**config.mk**
```make
export PLATFORM = ihp-sg13g2
export DESIGN_NAME = onehot_enc_flat
export DESIGN_NICKNAME = d
export VERILOG_FILES = /design/src/rtl/onehot_enc.sv /design/src/rtl/onehot_enc_if.sv /design/src/flat_wrapper.sv
export SDC_FILE = /design/constraint.sdc
export NUM_CORES = 1
export LEC_CHECK = 0
export BUFFER_PORTS_ARGS = -buffer_cell sg13g2_buf_2
export CAP_MARGIN = 0
export CELL_PAD_IN_SITES_DETAIL_PLACEMENT = 0
export CELL_PAD_IN_SITES_GLOBAL_PLACEMENT = 1
export CORE_AREA = 17 17 153 156
export CTS_CLUSTER_DIAMETER = 100
export DETAILED_ROUTE_END_ITERATION = 6
export DIE_AREA = 0 0 170 173
export PLACE_DENSITY = 0.93
export SLEW_MARGIN = 5
export SYNTH_ARGS = -nofsm -noshare
export SYNTH_HDL_FRONTEND = slang
export SYNTH_SLANG_ARGS = --single-unit
export TNS_END_PERCENT = 1
```
**constraint.sdc**
```tcl
create_clock -name clk -period 4.1 [get_ports clk]
set_clock_uncertainty 0.2 [all_clocks]
set_input_delay 0.82 -clock clk [delete_from_list [all_inputs] [get_ports clk]]
set_output_delay 0.82 -clock clk [all_outputs]
set_load 0.005 [all_outputs]
```
**src/rtl/onehot_enc.sv**
```systemverilog
// Captures a request vector and emits the index of each set bit in ascending order.
// Optional macro REG0_MASK_EN forces bit 0 of the captured vector to zero.
package my_pkg;
    localparam int DEF_WD  = 32;
    localparam int DEF_SEL = 5;
endpackage

module onehot_enc #(
    parameter int WD  = my_pkg::DEF_WD,
    parameter int SEL = my_pkg::DEF_SEL
) (
    input  logic        clk,
    input  logic        rst_n,
    onehot_enc_if.slave bus
);
    typedef enum logic [0:0] {IDLE = 1'b0, EMIT = 1'b1} state_t;

    state_t         state_r, state_nxt_s;
    logic [WD-1:0]  pending_r, pend_nxt_s, masked_s;
    logic [SEL-1:0] idx_r, idx_nxt_s;
    logic           last_r, last_nxt_s;
    logic [SEL:0]   cnt_r, cnt_nxt_s;
    logic           zero_r, zero_nxt_s;

    function automatic logic [SEL:0] popcount(input logic [WD-1:0] v);
        logic [SEL:0] c;
        c = {(SEL+1){1'b0}};
        for (int i = 0; i < WD; i++) begin
            c = c + {{SEL{1'b0}}, v[i]};
        end
        return c;
    endfunction

    function automatic logic [SEL-1:0] lowest_idx(input logic [WD-1:0] v);
        logic [SEL-1:0] k;
        k = {SEL{1'b0}};
        for (int i = WD - 1; i >= 0; i--) begin
            if (v[i]) begin
                k = SEL'(i);
            end else begin
                k = k;
            end
        end
        return k;
    endfunction

    function automatic logic one_left(input logic [WD-1:0] v);
        return (v != {WD{1'b0}}) &&
               ((v & (v - {{(WD-1){1'b0}}, 1'b1})) == {WD{1'b0}});
    endfunction

    // Apply the optional register-0 mask to the incoming vector.
    always_comb begin
`ifdef REG0_MASK_EN
        masked_s = {bus.in_vec[WD-1:1], 1'b0};
`else
        masked_s = bus.in_vec;
`endif
    end

    // Next-state, next-pending and registered-output precomputation.
    always_comb begin
        state_nxt_s = state_r;
        pend_nxt_s  = pending_r;
        cnt_nxt_s   = cnt_r;
        zero_nxt_s  = 1'b0;
        case (state_r)
            IDLE: begin
                if (bus.in_valid) begin
                    pend_nxt_s = masked_s;
                    cnt_nxt_s  = popcount(masked_s);
                    if (masked_s != {WD{1'b0}}) begin
                        state_nxt_s = EMIT;
                    end else begin
                        zero_nxt_s = 1'b1;
                    end
                end else begin
                    state_nxt_s = IDLE;
                end
            end
            EMIT: begin
                // Handshake retires the lowest set bit; in_valid is ignored here.
                if (bus.out_ready) begin
                    pend_nxt_s = pending_r & (pending_r - {{(WD-1){1'b0}}, 1'b1});
                    if (last_r) begin
                        state_nxt_s = IDLE;
                    end else begin
                        state_nxt_s = EMIT;
                    end
                end else begin
                    state_nxt_s = EMIT;
                end
            end
            default: begin
                state_nxt_s = IDLE;
                pend_nxt_s  = {WD{1'b0}};
            end
        endcase
        idx_nxt_s  = lowest_idx(pend_nxt_s);
        last_nxt_s = one_left(pend_nxt_s);
    end

    // State and output registers with asynchronous reset.
    always_ff @(posedge clk or negedge rst_n) begin
        if (!rst_n) begin
            state_r   <= IDLE;
            pending_r <= {WD{1'b0}};
            idx_r     <= {SEL{1'b0}};
            last_r    <= 1'b0;
            cnt_r     <= {(SEL+1){1'b0}};
            zero_r    <= 1'b0;
        end else begin
            state_r   <= state_nxt_s;
            pending_r <= pend_nxt_s;
            idx_r     <= idx_nxt_s;
            last_r    <= last_nxt_s;
            cnt_r     <= cnt_nxt_s;
            zero_r    <= zero_nxt_s;
        end
    end

    assign bus.in_ready  = (state_r == IDLE);
    assign bus.out_valid = (state_r == EMIT);
    assign bus.out_idx   = idx_r;
    assign bus.out_last  = last_r;
    assign bus.out_cnt   = cnt_r;
    assign bus.zero_o    = zero_r;
endmodule

```
**src/rtl/onehot_enc_if.sv**
```systemverilog
// Stream interface for onehot_enc: request-vector input side and index output side.
interface onehot_enc_if #(
    parameter int WD  = 32,
    parameter int SEL = 5
);
    logic [WD-1:0]  in_vec;
    logic           in_valid;
    logic           in_ready;
    logic [SEL-1:0] out_idx;
    logic           out_valid;
    logic           out_ready;
    logic           out_last;
    logic [SEL:0]   out_cnt;
    logic           zero_o;

    modport master (
        output in_vec, in_valid, out_ready,
        input  in_ready, out_idx, out_valid, out_last, out_cnt, zero_o
    );

    modport slave (
        input  in_vec, in_valid, out_ready,
        output in_ready, out_idx, out_valid, out_last, out_cnt, zero_o
    );
endinterface

```
**src/flat_wrapper.sv**
```systemverilog
// flat-port wrapper written by rule: the top's interface ports become plain ports
module onehot_enc_flat 
#(
    parameter int WD  = my_pkg::DEF_WD,
    parameter int SEL = my_pkg::DEF_SEL
)
  (clk, rst_n, bus_in_vec, bus_in_valid, bus_out_ready, bus_in_ready, bus_out_idx, bus_out_valid, bus_out_last, bus_out_cnt, bus_zero_o);
  onehot_enc_if #(.WD(WD), .SEL(SEL)) bus_i ();
  input  logic clk;
  input  logic rst_n;
  input wire logic [$bits(bus_i.in_vec)-1:0] bus_in_vec;
  input wire logic [$bits(bus_i.in_valid)-1:0] bus_in_valid;
  input wire logic [$bits(bus_i.out_ready)-1:0] bus_out_ready;
  output wire logic [$bits(bus_i.in_ready)-1:0] bus_in_ready;
  output wire logic [$bits(bus_i.out_idx)-1:0] bus_out_idx;
  output wire logic [$bits(bus_i.out_valid)-1:0] bus_out_valid;
  output wire logic [$bits(bus_i.out_last)-1:0] bus_out_last;
  output wire logic [$bits(bus_i.out_cnt)-1:0] bus_out_cnt;
  output wire logic [$bits(bus_i.zero_o)-1:0] bus_zero_o;
  assign bus_i.in_vec = bus_in_vec;
  assign bus_i.in_valid = bus_in_valid;
  assign bus_i.out_ready = bus_out_ready;
  assign bus_in_ready = bus_i.in_ready;
  assign bus_out_idx = bus_i.out_idx;
  assign bus_out_valid = bus_i.out_valid;
  assign bus_out_last = bus_i.out_last;
  assign bus_out_cnt = bus_i.out_cnt;
  assign bus_zero_o = bus_i.zero_o;
  onehot_enc #(.WD(WD), .SEL(SEL)) u_core (.clk(clk), .rst_n(rst_n), .bus(bus_i));
endmodule
```
==> summary.md, run 1 <==
| Metric | Value |
|---|---|
| DRT Pass-1 Iters | 4 |
| Clock slew at reported path FFs | 50 ps |
| Worst-path cell chain | buf_2, nor2b_1, nand3_1, nor4_2, nand3_1, o21ai_1, a22oi_1, nor3_2, inv_1, nor3_2, nand2b_1, nand2b_1, mux2_1, nand4_1, a221oi_1 |
| Vias in the first global route | approximately 4.7k |
| First-pass GRT wire length | 29.7 mm |
| Vias/cell | about 6.6 |
| Initial Util | 0.465 |
| Max-fanout violation count | 0 |
| Place WS | between 300 and 400 ps |
| Fin Setup TNS | 0 ps |
| Peak fanout along the critical path | 8 |
| Die width | approximately 170 um |
| DP HPWL | between 15 and 20 mm |
| Tcrit/Tclk final | 0.878 |
| Setup bufs post-CTS | 0 |
| Cells after Synth | 700 |
| Root buffer selected by CTS | buf_4 |
| Outcome | finished, final reports clean |
| Synth unique cells | 37 |
| Seq/Total Area, Yosys | 0.263 |
| Tap cells | 0 |
| Yosys top cell area share | 0.263 |
| Hold_buf cts | 0 |
| Actual slew at the worst max-slew pin | around 400 ps |
| Max-cap violations | 0 |
| # DRC | 0 |
| Final Non-Filler Cells | around 760 |
| Post-layout minimum cycle time | 3600 ps |
| Worst-Skew Late Latency | approximately 240 ps |
| Final slew viol count | 0 |
| Routed Antenna Nets | 0 |
| Iter 0 DRT Violations | 356 |
| Area contributors post-synth | dfrbpq_1 26%, o21ai_1 8.4%, nand2_1 7.5% |
| Drt wl/cell | around 25 um |
| Die Ht | about 170 um |
| Via count | between 5k and 6k |
| CP startpoint kind | primary input |
| Global route overflow | 0 |
| Clock Tree Buf Depth | 2 |
| IO buf count | 50 |
| Worst slew margin | 0.836 |
| Clock sinks | 46 |
| Depth of the CTS H-tree | 3 |
| FP Rows | 36 |
| Total CTS buffers | 9 |
| Kind of critical path | in2reg |
| Synth Cell Area | roughly 8600 um2 |
| Largest net degree at the start of global routing | 9 |
| Placed cell count | about 750 |
| CP required | about 4000 ps |
| Max Clock Freq | around 280 MHz |
| VDD IR max | between 4 and 5 mV |
| Fin nets | 792 |
| Syn Nets | roughly 740 |
| Hold Crit Class | reg2reg |
| # resized after CTS | 0 |
| Synth Flop Type | dfrbpq_1 |
| PD cells | about 330 nW/um2 |
| Core box area | 18400 um2 |
| RSZ-0062 raised after global routing | false |
| Synth Register Bits | 46 |
| Synth Area per Inst | between 10 and 15 um2 |
| Crit path DAT | between 3000 and 4000 ps |
| Gpl congestion | between 0.5 and 0.6 |
| Fin worst setup slack | 499 ps |
| Slowest CP cell | nor4_2 |
| Static leakage | slightly above 600 nW |
| I/O Pins | just over 50 |
| Synthesis-to-layout area growth | 5.00% |
| Total Die Area | 29400 um2 |
| Yosys top cell by area | dfrbpq_1 |
| Share of post-route cells with drive strength above 1 | 0.0913 |
| Crit path largest cell delay | between 400 and 500 ps |
| Final hold violations | 0 |
| Tot GR Track Use | 0.0860 |
| Final WL | about 19 mm |
| Final setup violating endpoints | 0 |
| # diodes | 0 |
| Initial antenna violation count | 0 |
| CTS tree | built |
| Synth warn | 1 |
| Crit path capture type | flop |
## critical path: cells and delay by family
| family | cells | cell delay (ps) |
|---|---|---|
| buf+inv | 2 | 140 |
| mux | 1 | 170 |
| compound gates | 3 | 450 |
| simple gates | 9 | 1910 |
## where the power goes
part / internal (mW) / total [mW] / switching (mW)
combinational: 0.730 / 1.82 / 1.09
clock: 0.0824 / 0.192 / 0.109
sequential: 0.859 / 0.939 / 0.0800
total: 1.67 / 2.95 / 1.27
## cells by family (layout without fill, tap and decap cells)
family,after synthesis,count (layout),synth area share
compound gates,160,160,0.184
xor+xnor,48,48,0.0814
buf+inv,94,150,0.0843
flops,46,46,0.263
mux,21,21,0.0445
simple gates,331,331,0.342
## per-stage QoR
stage / power (mW) / hold slack, ps / instance area (um2) / util
floorplan: 2.36 / 69.8 / 8560 / -
finish: 2.95 / 84.1 / 8990 / 0.488
CTS: 2.93 / 88.7 / 8990 / 0.488
global placement: 2.68 / 71.1 / 8850 / 0.480
global route: 3.18 / 111 / 8990 / 0.488
detailed placement: 2.73 / 74.9 / 8850 / 0.480
## layout by cell type, fill, tap and decap left out, drive strengths merged, types with 21 or more instances in the layout
master / n
a21oi: 42
and2: 22
buf: 98
dfrbpq: 46
inv: 52
mux2: 21
nand2: 89
nand2b: 22
nand3: 23
nor2: 72
nor3: 23
o21ai: 79
xnor2: 38
## cells in the mapped netlist (4+ instances only)
| master | instances |
|---|---|
| nor2_1 | 71 |
| xor2_1 | 10 |
| inv_1 | 50 |
| buf_1 | 28 |
| and3_1 | 5 |
| nand3b_1 | 7 |
| or2_1 | 17 |
| and4_1 | 5 |
| xnor2_1 | 38 |
| a21oi_1 | 41 |
| or3_1 | 4 |
| dfrbpq_1 | 46 |
| nand3_1 | 23 |
| o21ai_1 | 79 |
| nand2b_1 | 22 |
| nor4_1 | 14 |
| mux2_1 | 21 |
| a21o_1 | 12 |
| a221oi_1 | 8 |
| or4_1 | 6 |
| nand4_1 | 10 |
| nand2_1 | 88 |
| buf_2 | 8 |
| nor2b_1 | 9 |
| buf_4 | 4 |
| and2_1 | 21 |
| nor3_1 | 20 |
| a22oi_1 | 19 |
## final timing paths
path / from / to / slack, ps / cells after the start
setup / recovery: bus_out_ready / u_core.bus.out_last / 500 / 15
hold reg to reg: u_core.bus.out_cnt[1] / u_core.bus.out_cnt[1] / 80 / 2
max in group asynchronous: rst_n / u_core.bus.out_cnt[3] / 2260 / 4
hold / removal: u_core.bus.out_cnt[1] / u_core.bus.out_cnt[1] / 80 / 2
min in group asynchronous: rst_n / u_core.bus.out_idx[4] / 630 / 1
setup reg to reg: u_core.bus.out_valid / u_core.bus.out_last / 890 / 14
## registers in the layout, summed over array words and instances (netlist names)
name and count:
u_core.bus.out_idx 5, u_core.bus.out_last 1, u_core.pending_r 32, u_core.bus.out_cnt 6, u_core.bus.zero_o 1, u_core.bus.out_valid 1
## layout make-up
class | instances | area (um2)
multi-input combinational | 560 | 5590
timing repair buffer | 89 | 737
fill | 1159 | 9430
clock buffer | 9 | 131
inverter | 50 | 272
clock inverter | 2 | 10.9
sequential | 46 | 2250
## layer usage
layer / global-route usage / wire (um)
Metal5: 0 / 0
Metal4: 0.00633 / 1190
Metal3: 0.141 / 8670
Metal2: 0.204 / 9100
Note: power is estimated with default switching activity, not from simulation.
==> run 2, diff against run 1 <==
CORE_AREA = 17 17 182 185   (was 17 17 153 156)
DIE_AREA = 0 0 199 202   (was 0 0 170 173)
PLACE_DENSITY = 0.69   (was 0.93)
==> run 2 against run 1 <==
Net effect: design area up 1.3%; core utilization shrank 15 points; clock power increased by 46%; fmax rose by 1.6%; sequential power barely moved; highest routed layer is now Metal5.
==> summary.md, run 2 (synthesis results as in run 1) <==
| Metric | Value |
|---|---|
| Kind of critical path | in2reg |
| CP required | between 3000 and 4000 ps |
| Final hold violations | 0 |
| I/O Pins | between 50 and 60 |
| Worst Setup SP | bus_out_ready |
| # diodes | 0 |
| Gpl congestion | 0.498 |
| CP top delay family | simple AND/OR/NAND/NOR gates |
| Crit path largest cell delay | approximately 240 ps |
| Max-cap violations | 0 |
| R2R Setup Slk | between 1000 and 1500 ps |
| Commonest non-fill, non-tap cell in the layout | nand2_1 |
| Via count | approximately 4.8k |
| Crit path DAT | roughly 3400 ps |
| Total Die Area | around 40000 um2 |
| Actual slew at the worst max-slew pin | approximately 350 ps |
| CP bufs+invs | 4 |
| Most frequent cells in the layout | 88 x nand2_1, 79 x o21ai_1, 71 x nor2_1 |
| Root buffer selected by CTS | buf_8 |
| R2R cell count | 16 |
| CTS tree | built |
| Hold_buf cts | 0 |
| Tap cells | 0 |
| Worst-path cell chain | buf_2, nor2b_1, nand3_1, buf_1, nor4_2, buf_1, nand2_2, o21ai_1, nand3_1, nor3_2, inv_1, nor3_2, nand2b_1, nand2b_1, mux2_1, nand4_1, a221oi_1 |
| Fin Setup TNS | 0 ps |
| Iter 0 DRT Violations | 301 |
| Clock sinks | between 40 and 50 |
| Max Clock Freq | 282 MHz |
| Fin nets | 796 |
| Metal4 routed WL | between 600 and 700 um |
| Drt wl/cell | between 20 and 30 um |
| First-pass GRT wire length | roughly 31 mm |
| Initial Util | 0.320 |
| WL Metal2 | about 9.6 mm |
| Setup crit end | u_core.bus.out_last |
| Slowest CP cell | o21ai_1 |
| DRT Pass-1 Iters | 4 |
| Setup bufs post-CTS | 0 |
| Share of post-route cells with drive strength above 1 | 0.0921 |
| Total CTS buffers | 9 |
| Static leakage | roughly 1100 nW |
| # DRC | 0 |
| Depth of the CTS H-tree | 3 |
| DP HPWL | around 17 mm |
| # resized after CTS | 0 |
| Global route overflow | 0 |
| Vias/cell | about 6.3 |
| Die Ht | ~200 um |
| CP Depth | 17 |
| Routed Antenna Nets | 0 |
| PD cells | 333 nW/um2 |
| Final setup violating endpoints | 0 |
| Hold Crit Class | reg2reg |
| Max-fanout violation count | 0 |
| Peak fanout along the critical path | 6 |
| Outcome | finished, final reports clean |
| Clock slew at reported path FFs | approximately 30 ps |
| Largest net degree at the start of global routing | 9 |
| Metal3 wire length | 9.52 mm |
| VDD IR max | approximately 4.9 mV |
| Core box area | 26800 um2 |
| FP Rows | 43 |
| RSZ-0062 raised after global routing | false |
| Tot GR Track Use | 0.0672 |
| Largest Register | u_core.pending_r |
| Die width | 199 um |
| Number of flip-flops in the largest register | 32 |
| Worst slew margin | 0.860 |
| CP startpoint kind | primary input |
| Vias in the first global route | 4860 |
| Synthesis-to-layout area growth | 6.31% |
| Clock Tree Buf Depth | 2 |
| Reg-to-reg startpoint | u_core.bus.out_valid |
| Tcrit/Tclk final | 0.865 |
| Post-layout minimum cycle time | approximately 3500 ps |
| Worst-Skew Late Latency | 180 ps |
| IO buf count | 50 |
| Final WL | between 15 and 20 mm |
| Final slew viol count | 0 |
| Initial antenna violation count | 0 |
| Worst flop-to-flop path endpoint | u_core.bus.out_last |
| Crit path capture type | flop |
| Final Total Pwr | approximately 3.0 mW |
| Core Util, Final | 0.340 |
## run 2: changes by cell type in the layout (fill, tap and decap cells not counted), sizes merged
cell	before	now
buf	98	102
## run 2: worst register-to-register path, stage by stage (launching register included)
cell and delay (ps):
dfrbpq_1 230, nor2b_1 170, nand3_1 150, buf_1 160, nor4_2 200, buf_1 200, nand2_2 100, o21ai_1 240
nand3_1 240, nor3_2 160, inv_1 80, nor3_2 120, nand2b_1 130, nand2b_1 150, mux2_1 160, nand4_1 130
a221oi_1 110
## run 2: how the worst min path moves through the flow
stage | startpoint | end | slack, ps | cells past startpoint
finish | u_core.bus.out_cnt[2] | u_core.bus.out_cnt[2] | 80 | 2
global route | u_core.bus.out_cnt[0] | u_core.bus.out_cnt[0] | 100 | 2
CTS | u_core.bus.out_cnt[0] | u_core.bus.out_cnt[0] | 90 | 2
detailed placement | u_core.bus.out_cnt[0] | u_core.bus.out_cnt[0] | 80 | 2
global placement | u_core.bus.out_cnt[1] | u_core.bus.out_cnt[1] | 70 | 2
floorplan | u_core.bus.out_cnt[5] | u_core.bus.out_cnt[5] | 70 | 2
## run 2: where the power goes
part	internal [mW]	total (mW)	switching, mW
clock network	0.163	0.281	0.117
registers	0.863	0.941	0.0784
logic	0.736	1.81	1.07
total	1.76	3.03	1.27
## run 2: final cells by class
| class | count | area, um2 |
|---|---|---|
| Fill cell | 1848 | 17700 |
| Multi-Input combinational cell | 560 | 5590 |
| Sequential cell | 46 | 2250 |
| Timing Repair Buffer | 93 | 767 |
| Inverter | 50 | 272 |
| Clock buffer | 9 | 212 |
| Clock inverter | 2 | 10.9 |
## run 2: metrics by stage
stage	setup slack (ps)	cell area [um2]	hold slack [ps]	cells
after detailed placement	390	8880	76.8	749
after global routing	256	9100	97.5	760
after CTS	579	9100	85.2	760
after global placement	373	8880	72.2	749
final	554	9100	78.7	760
after floorplan	884	8560	69.8	700
## run 2: layer usage
layer   track usage  vias to the layer above  share of wire
Metal3        0.115                      102           0.48
Metal5      0.00245                        -          0.011
Metal2        0.152                     2137           0.48
Metal1            -                     2537              -
Metal4      0.00257                        8          0.034
==> run 3, diff against run 2 <==
PLACE_DENSITY = 0.72   (was 0.69)
clock period = 2.85 ns   (was 4.1 ns; I/O delays follow)
==> run 3 against run 2 <==
Net effect: count of clock-buffer cells in the layout did not move; largest cell class unchanged; power is 63% higher; core utilization up 4.6 points; worst hold slack better by 3.7 ps; routed wire length grew 5.1%; non-clock buffer count up 138.
==> summary.md, run 3 (synthesis results as in run 1) <==
| Metric | Value |
|---|---|
| Outcome | finished, final reports clean |
| Number of flip-flops in the largest register | 32 |
| Final WL | about 21 mm |
| Crit path DAT | roughly 2700 ps |
| Tcrit/Tclk final | 0.996 |
| VDD IR max | 26.9 mV |
| Root buffer selected by CTS | buf_8 |
| Clock sinks | 46 |
| CP top delay family | simple AND/OR/NAND/NOR gates |
| Tot GR Track Use | 0.0688 |
| PD cells | between 400 and 500 nW/um2 |
| Synthesis-to-layout area growth | 20.7% |
| Static leakage | roughly 1100 nW |
| First-pass GRT wire length | between 30 and 40 mm |
| Commonest non-fill, non-tap cell in the layout | buf_1 |
| Crit path capture type | flop |
| Most frequent cells in the layout | 155 x buf_1, 86 x nand2_1, 79 x o21ai_1 |
| Final hold violations | 0 |
| Worst-Skew Late Latency | roughly 170 ps |
| Via count | 5265 |
| CTS tree | built |
| Crit path largest cell delay | roughly 220 ps |
| Total Die Area | 40200 um2 |
| Place WS | -200 ps |
| Worst-path cell chain | buf_2, xor2_1, xor2_1, nand3_1, and4_1, or2_1, xnor2_1, buf_8, mux2_1, nand4_1, o21ai_1, a21oi_1, or4_1, buf_2, a21o_1, nand4_1, nand3_1 |
| Die Ht | ~200 um |
| Initial antenna violation count | 0 |
| Clock slew at reported path FFs | 30 ps |
| Final Non-Filler Cells | 898 |
| Final Total Pwr | 4.93 mW |
| Largest Register | u_core.pending_r |
| Actual slew at the worst max-slew pin | roughly 260 ps |
| Slowest CP cell | or4_1 |
| FP Rows | 43 |
| Largest net degree at the start of global routing | 9 |
| RSZ-0062 raised after global routing | true |
| Max-cap violations | 0 |
| Core box area | roughly 27000 um2 |
| Fin worst setup slack | between 10 and 15 ps |
| Vias in the first global route | between 5k and 6k |
| Core Util, Final | 0.386 |
| Depth of the CTS H-tree | 3 |
| Fill cell count | around 1.8k |
| Final setup violating endpoints | 0 |
| Final instance area | about 10000 um2 |
| Drt wl/cell | 23.4 um |
| Peak fanout along the critical path | 8 |
| # diodes | 0 |
| Dpl cell area | 9920 um2 |
| CP bufs+invs | 3 |
| Post-layout minimum cycle time | 2840 ps |
| IO buf count | 50 |
| DRT Pass-1 Iters | 5 |
| I/O Pins | a little over 50 |
| Max Clock Freq | ~350 MHz |
| Tap cells | 0 |
| DP HPWL | approximately 18 mm |
| Iter 0 DRT Violations | roughly 260 |
| Clock Tree Buf Depth | 2 |
| Die width | around 200 um |
| Hold_buf cts | 0 |
| Gpl congestion | ~0.45 |
| Hold Crit Class | reg2reg |
| CP startpoint kind | primary input |
| Worst slew margin | 0.896 |
| Share of post-route cells with drive strength above 1 | 0.116 |
| Global route overflow | 0 |
| Max-fanout violation count | 0 |
| # DRC | 0 |
| Total CTS buffers | 9 |
| CP required | about 2700 ps |
| Routed Antenna Nets | 0 |
| Placed cell count | 878 |
| Vias/cell | around 5.9 |
| Initial Util | 0.320 |
| Final slew viol count | 0 |
| Fin nets | ~930 |
| Kind of critical path | in2reg |
## run 3: cell types whose count changed in the layout (fill, tap and decap cells not counted), sizes merged
cell  previous run  this run
buf            102       240
## run 3: routing by layer
layer | GRT usage | wire [um] | part of all wire
Metal3 | 0.113 | 9360 | 0.45
Metal2 | 0.166 | 11100 | 0.53
Metal5 | 0 | 29 | 0.0014
Metal4 | 0.000749 | 514 | 0.024
## run 3: power breakdown
| group | internal, mW | switching (mW) |
|---|---|---|
| Clock | 0.234 | 0.170 |
| Combinational | 1.45 | 1.72 |
| Sequential | 1.24 | 0.114 |
## run 3: area by class of cell
class / instances / area [um2] / share of cell area
timing repair buffer: 231 / 1950 / 0.189
sequential: 46 / 2250 / 0.218
multi-input combinational: 560 / 5630 / 0.545
clock inverter: 2 / 10.9 / 0.00105
clock buffer: 9 / 212 / 0.0205
inverter: 50 / 272 / 0.0263
## run 3: final timing paths
check	slack (ps)	cells past startpoint	startpoint	end
max reg2reg	190	15	u_core.pending_r[3]	u_core.bus.out_idx[0]
min reg2reg	80	2	u_core.bus.out_cnt[5]	u_core.bus.out_cnt[5]
max in group asynchronous	1450	3	rst_n	u_core.bus.out_cnt[4]
min	80	2	u_core.bus.out_cnt[5]	u_core.bus.out_cnt[5]
max	10	17	bus_in_vec[0]	u_core.bus.out_cnt[3]
min in group asynchronous	430	1	rst_n	u_core.pending_r[17]
## run 3: worst min-delay path, delay by kind of cell, from the launching register on
family	cells	cell delay [ps]
AO/OA/AOI/OAI	1	40
flip-flops	1	170
AND/OR/NAND/NOR	1	40
## run 3: stage by stage
stage / hold slack (ps) / setup TNS (ps)
final: 82.4 / 0
after global routing: 97.6 / -597
after CTS: 84.8 / 0
after detailed placement: 76.1 / -928
after global placement: 70.8 / -715
after floorplan: 69.8 / -115
## run 3: repair_timing
action | in CTS | in global routing
pin swaps | 2 | 35
setup buffers | 0 | 9
setup endpoints to repair | 1 | 8
gates resized for setup | 1 | 19
